===== src/rtl/nearest_search_ctrl.sv =====
// Linear nearest-value search over a synchronous memory; done arrives len+2 cycles after start (cycle 1 when len==0), and start is ignored while busy.
// Defining NEAREST_SEARCH_EARLY_EXIT_EN stops the search as soon as an exact match (distance 0) is evaluated.
module nearest_search_ctrl #(
    parameter int DW = 8,
    parameter int AW = 4
) (
    input  logic          clk,
    input  logic          rst,
    input  logic          start,
    input  logic [DW-1:0] ref_val,
    input  logic [AW:0]   len,
    output logic          mem_rd,
    output logic [AW-1:0] mem_addr,
    input  logic [DW-1:0] mem_data,
    output logic          busy,
    output logic          done,
    output logic [DW-1:0] best_val,
    output logic [AW-1:0] best_idx,
    output logic [DW-1:0] best_dist
);

    typedef enum logic [1:0] {
        IDLE  = 2'd0,
        READ  = 2'd1,
        DRAIN = 2'd2,
        DONE  = 2'd3
    } state_t;

    state_t        r_state;
    state_t        w_next_state;
    logic [DW-1:0] r_ref;
    logic [AW:0]   r_len;
    logic [AW:0]   r_cnt;
    logic          r_pend;
    logic [AW-1:0] r_pend_idx;
    logic [DW-1:0] r_best_val;
    logic [AW-1:0] r_best_idx;
    logic [DW-1:0] r_best_dist;

    logic [DW-1:0] w_dist;
    logic          w_upd;
    logic          w_exit;
    logic          w_last_rd;
    logic          w_accept;

    // Ordered subtraction so the difference never wraps.
    assign w_dist    = (mem_data >= r_ref) ? (mem_data - r_ref) : (r_ref - mem_data);
    assign w_upd     = r_pend && ((r_pend_idx == '0) || (w_dist < r_best_dist));
    assign w_last_rd = (r_cnt == (r_len - {{AW{1'b0}}, 1'b1}));
    assign w_accept  = (r_state == IDLE) && start;

`ifdef NEAREST_SEARCH_EARLY_EXIT_EN
    assign w_exit = r_pend && (w_dist == '0);
`else
    assign w_exit = 1'b0;
`endif

    always_comb begin
        w_next_state = r_state;
        case (r_state)
            IDLE: begin
                if (start) begin
                    w_next_state = (len == '0) ? DONE : READ;
                end
            end
            READ: begin
                if (w_exit) begin
                    w_next_state = DONE;
                end else if (w_last_rd) begin
                    w_next_state = DRAIN;
                end
            end
            DRAIN:   w_next_state = DONE;
            DONE:    w_next_state = IDLE;
            default: w_next_state = IDLE;
        endcase
    end

    always_ff @(posedge clk or posedge rst) begin
        if (rst) begin
            r_state     <= IDLE;
            r_ref       <= '0;
            r_len       <= '0;
            r_cnt       <= '0;
            r_pend      <= 1'b0;
            r_pend_idx  <= '0;
            r_best_val  <= '0;
            r_best_idx  <= '0;
            r_best_dist <= '0;
        end else begin
            r_state <= w_next_state;
            // A read still in flight when we jump to DONE must not be evaluated.
            r_pend     <= mem_rd && (w_next_state != DONE);
            r_pend_idx <= r_cnt[AW-1:0];
            if (r_state == READ) begin
                r_cnt <= r_cnt + {{AW{1'b0}}, 1'b1};
            end
            if (w_accept) begin
                r_ref       <= ref_val;
                r_len       <= len;
                r_cnt       <= '0;
                r_best_val  <= '0;
                r_best_idx  <= '0;
                r_best_dist <= '1;
            end else if (w_upd) begin
                r_best_val  <= mem_data;
                r_best_idx  <= r_pend_idx;
                r_best_dist <= w_dist;
            end
        end
    end

    assign busy      = (r_state != IDLE);
    assign done      = (r_state == DONE);
    assign mem_rd    = (r_state == READ);
    assign mem_addr  = mem_rd ? r_cnt[AW-1:0] : '0;
    assign best_val  = r_best_val;
    assign best_idx  = r_best_idx;
    assign best_dist = r_best_dist;

endmodule


===== config.mk =====
export PLATFORM = ihp-sg13g2
export DESIGN_NAME = nearest_search_ctrl
export DESIGN_NICKNAME = d
export VERILOG_FILES = /design/src/rtl/nearest_search_ctrl.sv
export SDC_FILE = /design/constraint.sdc
export NUM_CORES = 1
export LEC_CHECK = 0
export BUFFER_PORTS_ARGS = -buffer_cell sg13g2_buf_4
export CAP_MARGIN = 20
export CORE_AREA = 18 18 124 127
export DETAILED_ROUTE_END_ITERATION = 10
export DIE_AREA = 0 0 142 145
export GPL_ROUTABILITY_DRIVEN = 0
export GPL_TIMING_DRIVEN = 0
export PLACE_DENSITY = 0.74
export SYNTH_ARGS = -nofsm -noshare
export SYNTH_HDL_FRONTEND = slang
export SYNTH_SLANG_ARGS = --single-unit
export TNS_END_PERCENT = 10

===== constraint.sdc =====
create_clock -name clk -period 2.1 [get_ports clk]
set_input_delay 0.21 -clock clk [delete_from_list [all_inputs] [get_ports clk]]
set_output_delay 0.21 -clock clk [all_outputs]
set_load 0.005 [all_outputs]

==> impl_metrics.toml, run 1 <==
[sta]
worstMarginPinSlew_ns = 0.335
max_freq_mhz = 426
final-setup-viol-count = 20
fin_crit_sh = 1.12
worst_slack_ns = -0.249
hold_slack_ns = 0.139
slew_violations = 0
rsz0062_at_grt = "yes"
slew_headroom = 0.866
hold_violations = 0
drv_fanout = 0
skew_ns = 0.00573
period_minus_slack_ns = 2.35
fin_setup_tns_ns = -4.30

[yosys]
synth_top_area_cell = "dfrbpq_1"
synth.distinct_cells = 32
yosys_warnings = 1
synth_seq_area_share = 0.402
synthesis.nets = 383
syn_area_um2 = 5480
yosysMostFrequentCell = "dfrbpq_1"
synth_area_leaders = "dfrbpq_1, mux2_1, o21ai_1"
synth_top_area_share = 0.402
ys_ff_latch = 45
syn_inst = 359
synthTopCellsByCount = "dfrbpq_1, o21ai_1, and2_1"
avgSynthCellArea_um2 = 15.3
synth-main-ff-cell = "dfrbpq_1"

[floorplanning]
dieArea_um2 = 20600
ios = 51
core_um2 = 11200
std_cell_rows = 28
well_tap_count = 0
start_util = 0.491
die_h_um = 145
die_width_um = 142

[critical_path]
cp_max_fo = 8
critPathMostFrequentCell = "a221oi_1"
crit_buf_inv = 6
path_class = "reg2reg"
timing.reg2reg.setup_slack_ns = -0.25
end_kind = "flop"
path_cells = "nand2b_2, a221oi_1, nor4_2, a221oi_1, buf_4, buf_1, or3_1, nand4_1, buf_2, a22oi_1, a221oi_1, o21ai_1, buf_2, nand2_2, buf_8, buf_16, mux2_1"
critical_path.max_stage_delay_ns = 0.22
cp_slowest_cell = "a221oi_1"
path_delay_family = "compound AO/OA/AOI/OAI gates"
ff2ff_path_depth = 17
critPathArrivalTime_ns = 2.46
required_ns = 2.21
start_kind = "flop"
path_depth = 17

[final_layout]
multi_input_area_um2 = 3050
stdcell_count = 497
drive_gt1_frac = 0.197
final_core_utilization = 0.630
seq_area_um2 = 2220
final_nets = 520
area_growth_pct = 28.5
antennaDiodeCount = 0
nFillCells = 597
fin_area_um2 = 7040

[cts]
cts_buffers = 9
clock-sinks = 45
path_clk_slew_ns = 0.05
clockBufferDepth = 2
cts-root-buf = "buf_4"
htree_num_levels = 3
insertion_delay_ns = 0.23
cts_tree = "built"

[pwr]
p_leak_nw = 304
power_mw = 5.10
p_per_area_nw_per_um2 = 724
vdd_drop_max_mv = 6.49

[global_routing]
grt.total_usage = 0.0853
grt.overflow.total = 0
grt_pass1_wl_um = 20100
grt_start_max_net_pins = 9
antenna_found_initial = 0
grt_pass1_vias = 3058

[place]
post-place-ws_ns = -0.846
io_buffers = 49
post_dp_cell_area_um2 = 6360
placed_cells = 431
dpl.hpwl_um = 9210

[route]
finalWirelength_um = 12500
drt_drc_violations_left = 0
drt_iter0_markers = 294
drt_pass1_iterations = 4
num_vias = 3117
routed_via_density = 6.27
ant_nets = 0
routedWlPerCell_um = 25.2

[outcome]
outcome = "finished with violations"
violations = "setup timing"

[flow_run]
cap_violations = 0

[min_path]
min_delay_path_depth = 3
hp-class = "in2reg"
## flip-flops by register name, indices dropped and copies added, names as in the netlist
register / cells
best_idx: 4
r_pend_idx: 4
best_dist: 8
r_pend: 1
r_state: 2
best_val: 8
r_cnt: 5
r_len: 5
r_ref: 8
## final timing paths
| check | start | endpoint |
|---|---|---|
| max | r_ref[1] | best_dist[0] |
| max in group asynchronous | rst | best_dist[7] |
| min | ref_val[2] | r_ref[2] |
| min reg2reg | r_cnt[1] | r_pend_idx[1] |
| max reg2reg | r_ref[1] | best_dist[0] |
| min in group asynchronous | rst | r_ref[4] |
## cells in the final DEF (no fill, tap or decap), types with 6 or more instances in the layout
master	Yosys	final
buf_1	10	75
buf_4	2	60
dfrbpq_1	45	38
o21ai_1	33	33
mux2_1	24	24
and2_1	25	24
nand3_1	24	24
nand2b_1	24	24
a21oi_1	24	24
nand2_1	18	17
inv_1	14	16
nor2b_1	16	15
nor2_1	15	14
a221oi_1	12	12
nor3_1	10	10
a21o_1	10	10
buf_2	2	9
or3_1	8	8
dfrbpq_2	0	7
xnor2_1	6	6
buf_8	2	6
## final cells by class
class | instances | area share
Multi-Input combinational cell | 284 | 0.433
Sequential cell | 45 | 0.315
Timing Repair Buffer | 126 | 0.197
Buffer | 16 | 0.0237
Clock buffer | 9 | 0.0185
Inverter | 14 | 0.0111
Clock inverter | 3 | 0.00232
## report_power, final
part	switching (mW)	internal, mW	total [mW]
clock network	0.193	0.162	0.355
registers	0.220	1.73	1.95
logic	1.25	1.54	2.79
total	1.66	3.44	5.10
## layer usage
layer | track usage | vias up | wire (µm)
Metal5 | 0 | - | 36
Metal3 | 0.133 | 112 | 5390
Metal4 | 0.00264 | 4 | 645
Metal2 | 0.214 | 1412 | 6470
Metal1 | - | 1589 | -
## cell families after synthesis
| kind of cell | synth area share |
|---|---|
| DFF | 0.402 |
| xor gates and xnor gates | 0.0265 |
| buffers and inverters | 0.0443 |
| muxes | 0.0794 |
| and+or+nand+nor | 0.293 |
| AOI/OAI and AO/OA | 0.155 |
## worst reg2reg max path, stage by stage, from the launching register on
cell	delay, ns
dfrbpq_2	0.21
nand2b_2	0.07
a221oi_1	0.22
nor4_2	0.11
a221oi_1	0.22
buf_4	0.16
buf_1	0.08
or3_1	0.09
nand4_1	0.14
buf_2	0.13
a22oi_1	0.09
a221oi_1	0.11
o21ai_1	0.10
buf_2	0.11
nand2_2	0.08
buf_8	0.10
buf_16	0.08
mux2_1	0.13
## timing repair
action / in CTS / in global routing
setup buffers: 40 / 15
hold endpoints to repair: 0 / 0
pin swaps: 13 / 12
gates resized for setup: 24 / 8
setup endpoints to repair: 20 / 20
hold buffers: 0 / 0
Note: power is estimated with default switching activity, not from simulation.
==> run 2, diff against run 1 <==
--- a/config.mk
+++ b/config.mk
@@ -12,7 +12,7 @@
 export DIE_AREA = 0 0 142 145
 export GPL_ROUTABILITY_DRIVEN = 0
 export GPL_TIMING_DRIVEN = 0
-export PLACE_DENSITY = 0.74
+export PLACE_DENSITY_LB_ADDON = 0.08
 export SYNTH_ARGS = -nofsm -noshare
 export SYNTH_HDL_FRONTEND = slang
 export SYNTH_SLANG_ARGS = --single-unit
==> impl_metrics.toml, run 2 (synthesis results as in run 1) <==
[final_layout]
area_growth_pct = 31.5
final_common_cell = "buf_1"
antennaDiodeCount = 0
drive_gt1_frac = 0.200
final_nets = 527
final_cell_mix = "buf_1, buf_4, dfrbpq_1"
nFillCells = 578

[critical_path]
cp_max_fo = 8
r2r_start = "r_ref[0]"
path_class = "reg2reg"
required_ns = 2.21
rr_endpoint = "best_val[1]"
end_kind = "flop"
start_kind = "flop"
cp-startpoint = "r_ref[0]"
critPathArrivalTime_ns = 2.48
timing.reg2reg.setup_slack_ns = -0.26
ff2ff_path_depth = 18

[route]
drt_drc_violations_left = 0
routed_via_density = 6.19
drt_iter0_markers = 197
wl_metal2_um = 6280
routedWlPerCell_um = 25.1
finalWirelength_um = 12600
num_vias = 3120
route.metal4.wl_um = 790
ant_nets = 0
drt_pass1_iterations = 4
wl_metal3_um = 5570

[floorplanning]
die_h_um = 145
dieArea_um2 = 20600
std_cell_rows = 28
start_util = 0.491
die_width_um = 142
ios = 51
well_tap_count = 0
core_um2 = 11200

[sta]
hold_slack_ns = 0.135
hold_violations = 0
skew_ns = 0.00453
worstMarginPinSlew_ns = 0.366
worst_slack_ns = -0.261
drv_fanout = 0
fin_crit_sh = 1.12
slew_headroom = 0.854
slew_violations = 0
max_freq_mhz = 423
final-setup-viol-count = 20
rsz0062_at_grt = "yes"
period_minus_slack_ns = 2.36

[place]
io_buffers = 49
post-place-ws_ns = -0.906
dpl.hpwl_um = 9180

[pwr]
power_mw = 5.29
p_per_area_nw_per_um2 = 734
p_leak_nw = 298
vdd_drop_max_mv = 12.2

[cts]
cts_buffers = 9
clockBufferDepth = 2
cts-root-buf = "buf_4"
clock-sinks = 45
cts_tree = "built"
htree_num_levels = 3
path_clk_slew_ns = 0.05
insertion_delay_ns = 0.23

[global_routing]
grt_start_max_net_pins = 9
grt_pass1_wl_um = 19400
grt.total_usage = 0.0821
antenna_found_initial = 0
grt_pass1_vias = 3087
grt.overflow.total = 0

[min_path]
whs_endpoint = "r_ref[2]"
hp-class = "in2reg"
hold_start = "ref_val[2]"
min_delay_path_depth = 3

[outcome]
violations = "setup timing"
outcome = "finished with violations"

[flow_run]
cap_violations = 0
## run 2: what timing repair did
item / CTS / global route
pin swaps: 24 / 28
setup endpoints to repair: 20 / 20
setup buffers: 55 / 16
resized for setup: 27 / 12
hold buffers: 0 / 0
## run 2: report_power, final
group	total, mW	internal, mW	switching (mW)
combinational	2.99	1.70	1.29
sequential	1.95	1.73	0.214
clock	0.354	0.162	0.192
## run 2: metal layers
metal / GRT usage / vias to the layer above / share of wire
Metal1: - / 1601 / -
Metal2: 0.194 / 1389 / 0.50
Metal3: 0.135 / 128 / 0.44
Metal4: 0.00571 / 2 / 0.062
Metal5: 0 / - / 0
## run 2: worst max path at each step
stage                        end  depth (start not counted)
CTS                  best_val[1]                         18
global route         best_val[1]                         18
finish               best_val[1]                         18
floorplan           best_dist[0]                         14
global placement     best_val[1]                         15
detailed placement  best_dist[0]                         18
## run 2: critical path, cell delays in order (launching register included)
cell and delay (ns):
dfrbpq_2 0.19, nand2b_2 0.05, a221oi_1 0.10, nor4_2 0.25
a221oi_1 0.17, buf_4 0.12, buf_8 0.08, buf_8 0.07
o21ai_1 0.11, nand4_1 0.17, buf_1 0.11, o21ai_1 0.10
a221oi_1 0.11, o21ai_1 0.10, buf_2 0.12, nand2_2 0.08
buf_8 0.09, buf_16 0.08, mux2_1 0.13
## run 2: area by class of cell
| type | count | area [µm²] | area share |
|---|---|---|---|
| multi-input cells | 284 | 3050 | 0.423 |
| flip-flops and latches | 45 | 2220 | 0.308 |
| repair buffers | 133 | 1530 | 0.212 |
| plain buffers | 16 | 191 | 0.0264 |
| clock buffers | 9 | 131 | 0.0181 |
| inverters | 14 | 76.2 | 0.0106 |
| clock inverters | 3 | 16.3 | 0.00227 |
## run 2: through the flow
| step | instance area, µm² | instances | setup TNS [ns] | util |
|---|---|---|---|---|
| after floorplan | 5480 | 359 | 0 | - |
| after global placement | 6190 | 408 | -7.41 | 0.554 |
| after detailed placement | 6350 | 430 | -15.33 | 0.569 |
| after CTS | 7030 | 493 | -2.10 | 0.629 |
| after global routing | 7210 | 504 | -7.92 | 0.645 |
| final | 7210 | 504 | -4.62 | 0.645 |
==> run 3, diff against run 2 <==
--- a/config.mk
+++ b/config.mk
@@ -13,6 +13,7 @@
 export GPL_ROUTABILITY_DRIVEN = 0
 export GPL_TIMING_DRIVEN = 0
 export PLACE_DENSITY_LB_ADDON = 0.08
+export SKIP_CTS_REPAIR_TIMING = 1
 export SYNTH_ARGS = -nofsm -noshare
 export SYNTH_HDL_FRONTEND = slang
 export SYNTH_SLANG_ARGS = --single-unit
==> impl_metrics.toml, run 3 (synthesis results as in run 1) <==
[outcome]
outcome = "finished with violations"
violations = "setup timing"

[pwr]
clkPwrFrac = 0.070
p_switching_mw = 1.58
vdd_drop_max_mv = 8.76
p_leak_nw = 313
p_per_area_nw_per_um2 = 724
p_seq_frac = 0.392
intPower_mw = 3.41
power_mw = 4.99
comb_power_share = 0.538
switching_share = 0.317

[critical_path]
end_kind = "flop"
path_cells = "nand2b_2, a221oi_1, nor2_1, a221oi_1, buf_4, buf_8, or3_1, nand4_1, buf_4, o21ai_1, a221oi_1, o21ai_1, buf_2, nand2_2, buf_8, buf_2, mux2_1"
path_class = "reg2reg"
critical_path.max_stage_delay_ns = 0.26
critPathArrivalTime_ns = 2.49
critPathMostFrequentCell = "a221oi_1"
cp_slowest_cell = "a221oi_1"
cp_max_fo = 8
start_kind = "flop"
required_ns = 2.22

[sta]
max_freq_mhz = 421
hold_slack_ns = 0.133
slew_headroom = 0.852
final-setup-viol-count = 20
worst_slack_ns = -0.275
worstMarginPinSlew_ns = 0.371
fin_crit_sh = 1.13
drv_fanout = 0
rsz0062_at_grt = "yes"
period_minus_slack_ns = 2.37
hold_violations = 0
skew_ns = 0.00439
slew_violations = 0

[floorplanning]
ios = 51
die_h_um = 145
start_util = 0.491
std_cell_rows = 28
die_width_um = 142
core_um2 = 11200
dieArea_um2 = 20600
well_tap_count = 0

[route]
drt_pass1_iterations = 4
routed_via_density = 6.20
routedWlPerCell_um = 24.9
finalWirelength_um = 11800
ant_nets = 0
drt_drc_violations_left = 0
drt_iter0_markers = 145
num_vias = 2950

[flow_run]
cap_violations = 0

[cts]
htree_num_levels = 3
path_clk_slew_ns = 0.05
cts_tree = "built"
cts-root-buf = "buf_4"
cts_buffers = 9
insertion_delay_ns = 0.23
clock-sinks = 45
clockBufferDepth = 2

[global_routing]
grt.overflow.total = 0
antenna_found_initial = 0
grt_pass1_wl_um = 17800
grt.total_usage = 0.0753
grt_start_max_net_pins = 9
grt_pass1_vias = 2811

[final_layout]
antennaDiodeCount = 0
final_cell_mix = "buf_4, buf_1, dfrbpq_1"
drive_gt1_frac = 0.189
final_common_cell = "buf_4"
final_nets = 499
area_growth_pct = 25.8

[place]
dpl.hpwl_um = 9180
io_buffers = 49

[min_path]
hp-class = "in2reg"
run 3: cell types whose count changed in the layout (fill, tap and decap cells not counted), sizes merged:
cell and change:
buf -28
run 3: per-stage QoR:
| stage | setup WS [ns] | setup TNS, ns | area, µm² | instances | util |
|---|---|---|---|---|---|
| final | -0.275 | -4.57 | 6900 | 476 | 0.617 |
| after global routing | -0.378 | -6.60 | 6900 | 476 | 0.617 |
| after CTS | -0.860 | -14.23 | 6500 | 442 | 0.582 |
| after detailed placement | -0.906 | -15.33 | 6350 | 430 | 0.569 |
| after global placement | -0.413 | -7.41 | 6190 | 408 | 0.554 |
| after floorplan | 0.0626 | 0 | 5480 | 359 | - |
run 3: worst paths after layout:
check,start,end,depth (start not counted),slack (ns)
setup / recovery,r_ref[5],best_val[5],17,-0.27
hold / removal,ref_val[2],r_ref[2],3,0.13
setup reg to reg,r_ref[5],best_val[5],17,-0.27
hold reg to reg,r_cnt[1],r_pend_idx[1],0,0.21
max in group asynchronous,rst,best_val[5],5,1.19
min in group asynchronous,rst,r_pend_idx[1],3,0.36
run 3: power groups by stage:
stage / clock network [mW] / logic (mW) / registers, mW
floorplan: 0 / 1.59 / 1.91
global placement: 0 / 2.14 / 1.97
detailed placement: 0 / 2.25 / 1.97
CTS: 0.361 / 2.27 / 1.96
global route: 0.397 / 2.92 / 2.00
finish: 0.351 / 2.69 / 1.96
run 3: cell type report:
| type | count | area, µm² |
|---|---|---|
| Inverter | 14 | 76.2 |
| Buffer | 16 | 181 |
| Multi-Input combinational cell | 284 | 3040 |
| Fill cell | 597 | 4280 |
| Clock inverter | 3 | 16.3 |
| Clock buffer | 9 | 131 |
| Timing Repair Buffer | 105 | 1240 |
| Sequential cell | 45 | 2220 |
run 3: critical path: cells and delay by family, from the launching register on:
kind | cells | cell delay [ns]
flip-flops | 1 | 0.22
AO/OA/AOI/OAI | 5 | 0.84
buffers and inverters | 6 | 0.67
multiplexers | 1 | 0.13
AND/OR/NAND/NOR | 5 | 0.40
run 3: per-layer routing:
layer   up-vias  routed length, µm  track usage
Metal5        -                  0            0
Metal4        0                385      0.00132
Metal3       65               5490        0.128
Metal2     1342               5950        0.176
Metal1     1543                  -            -
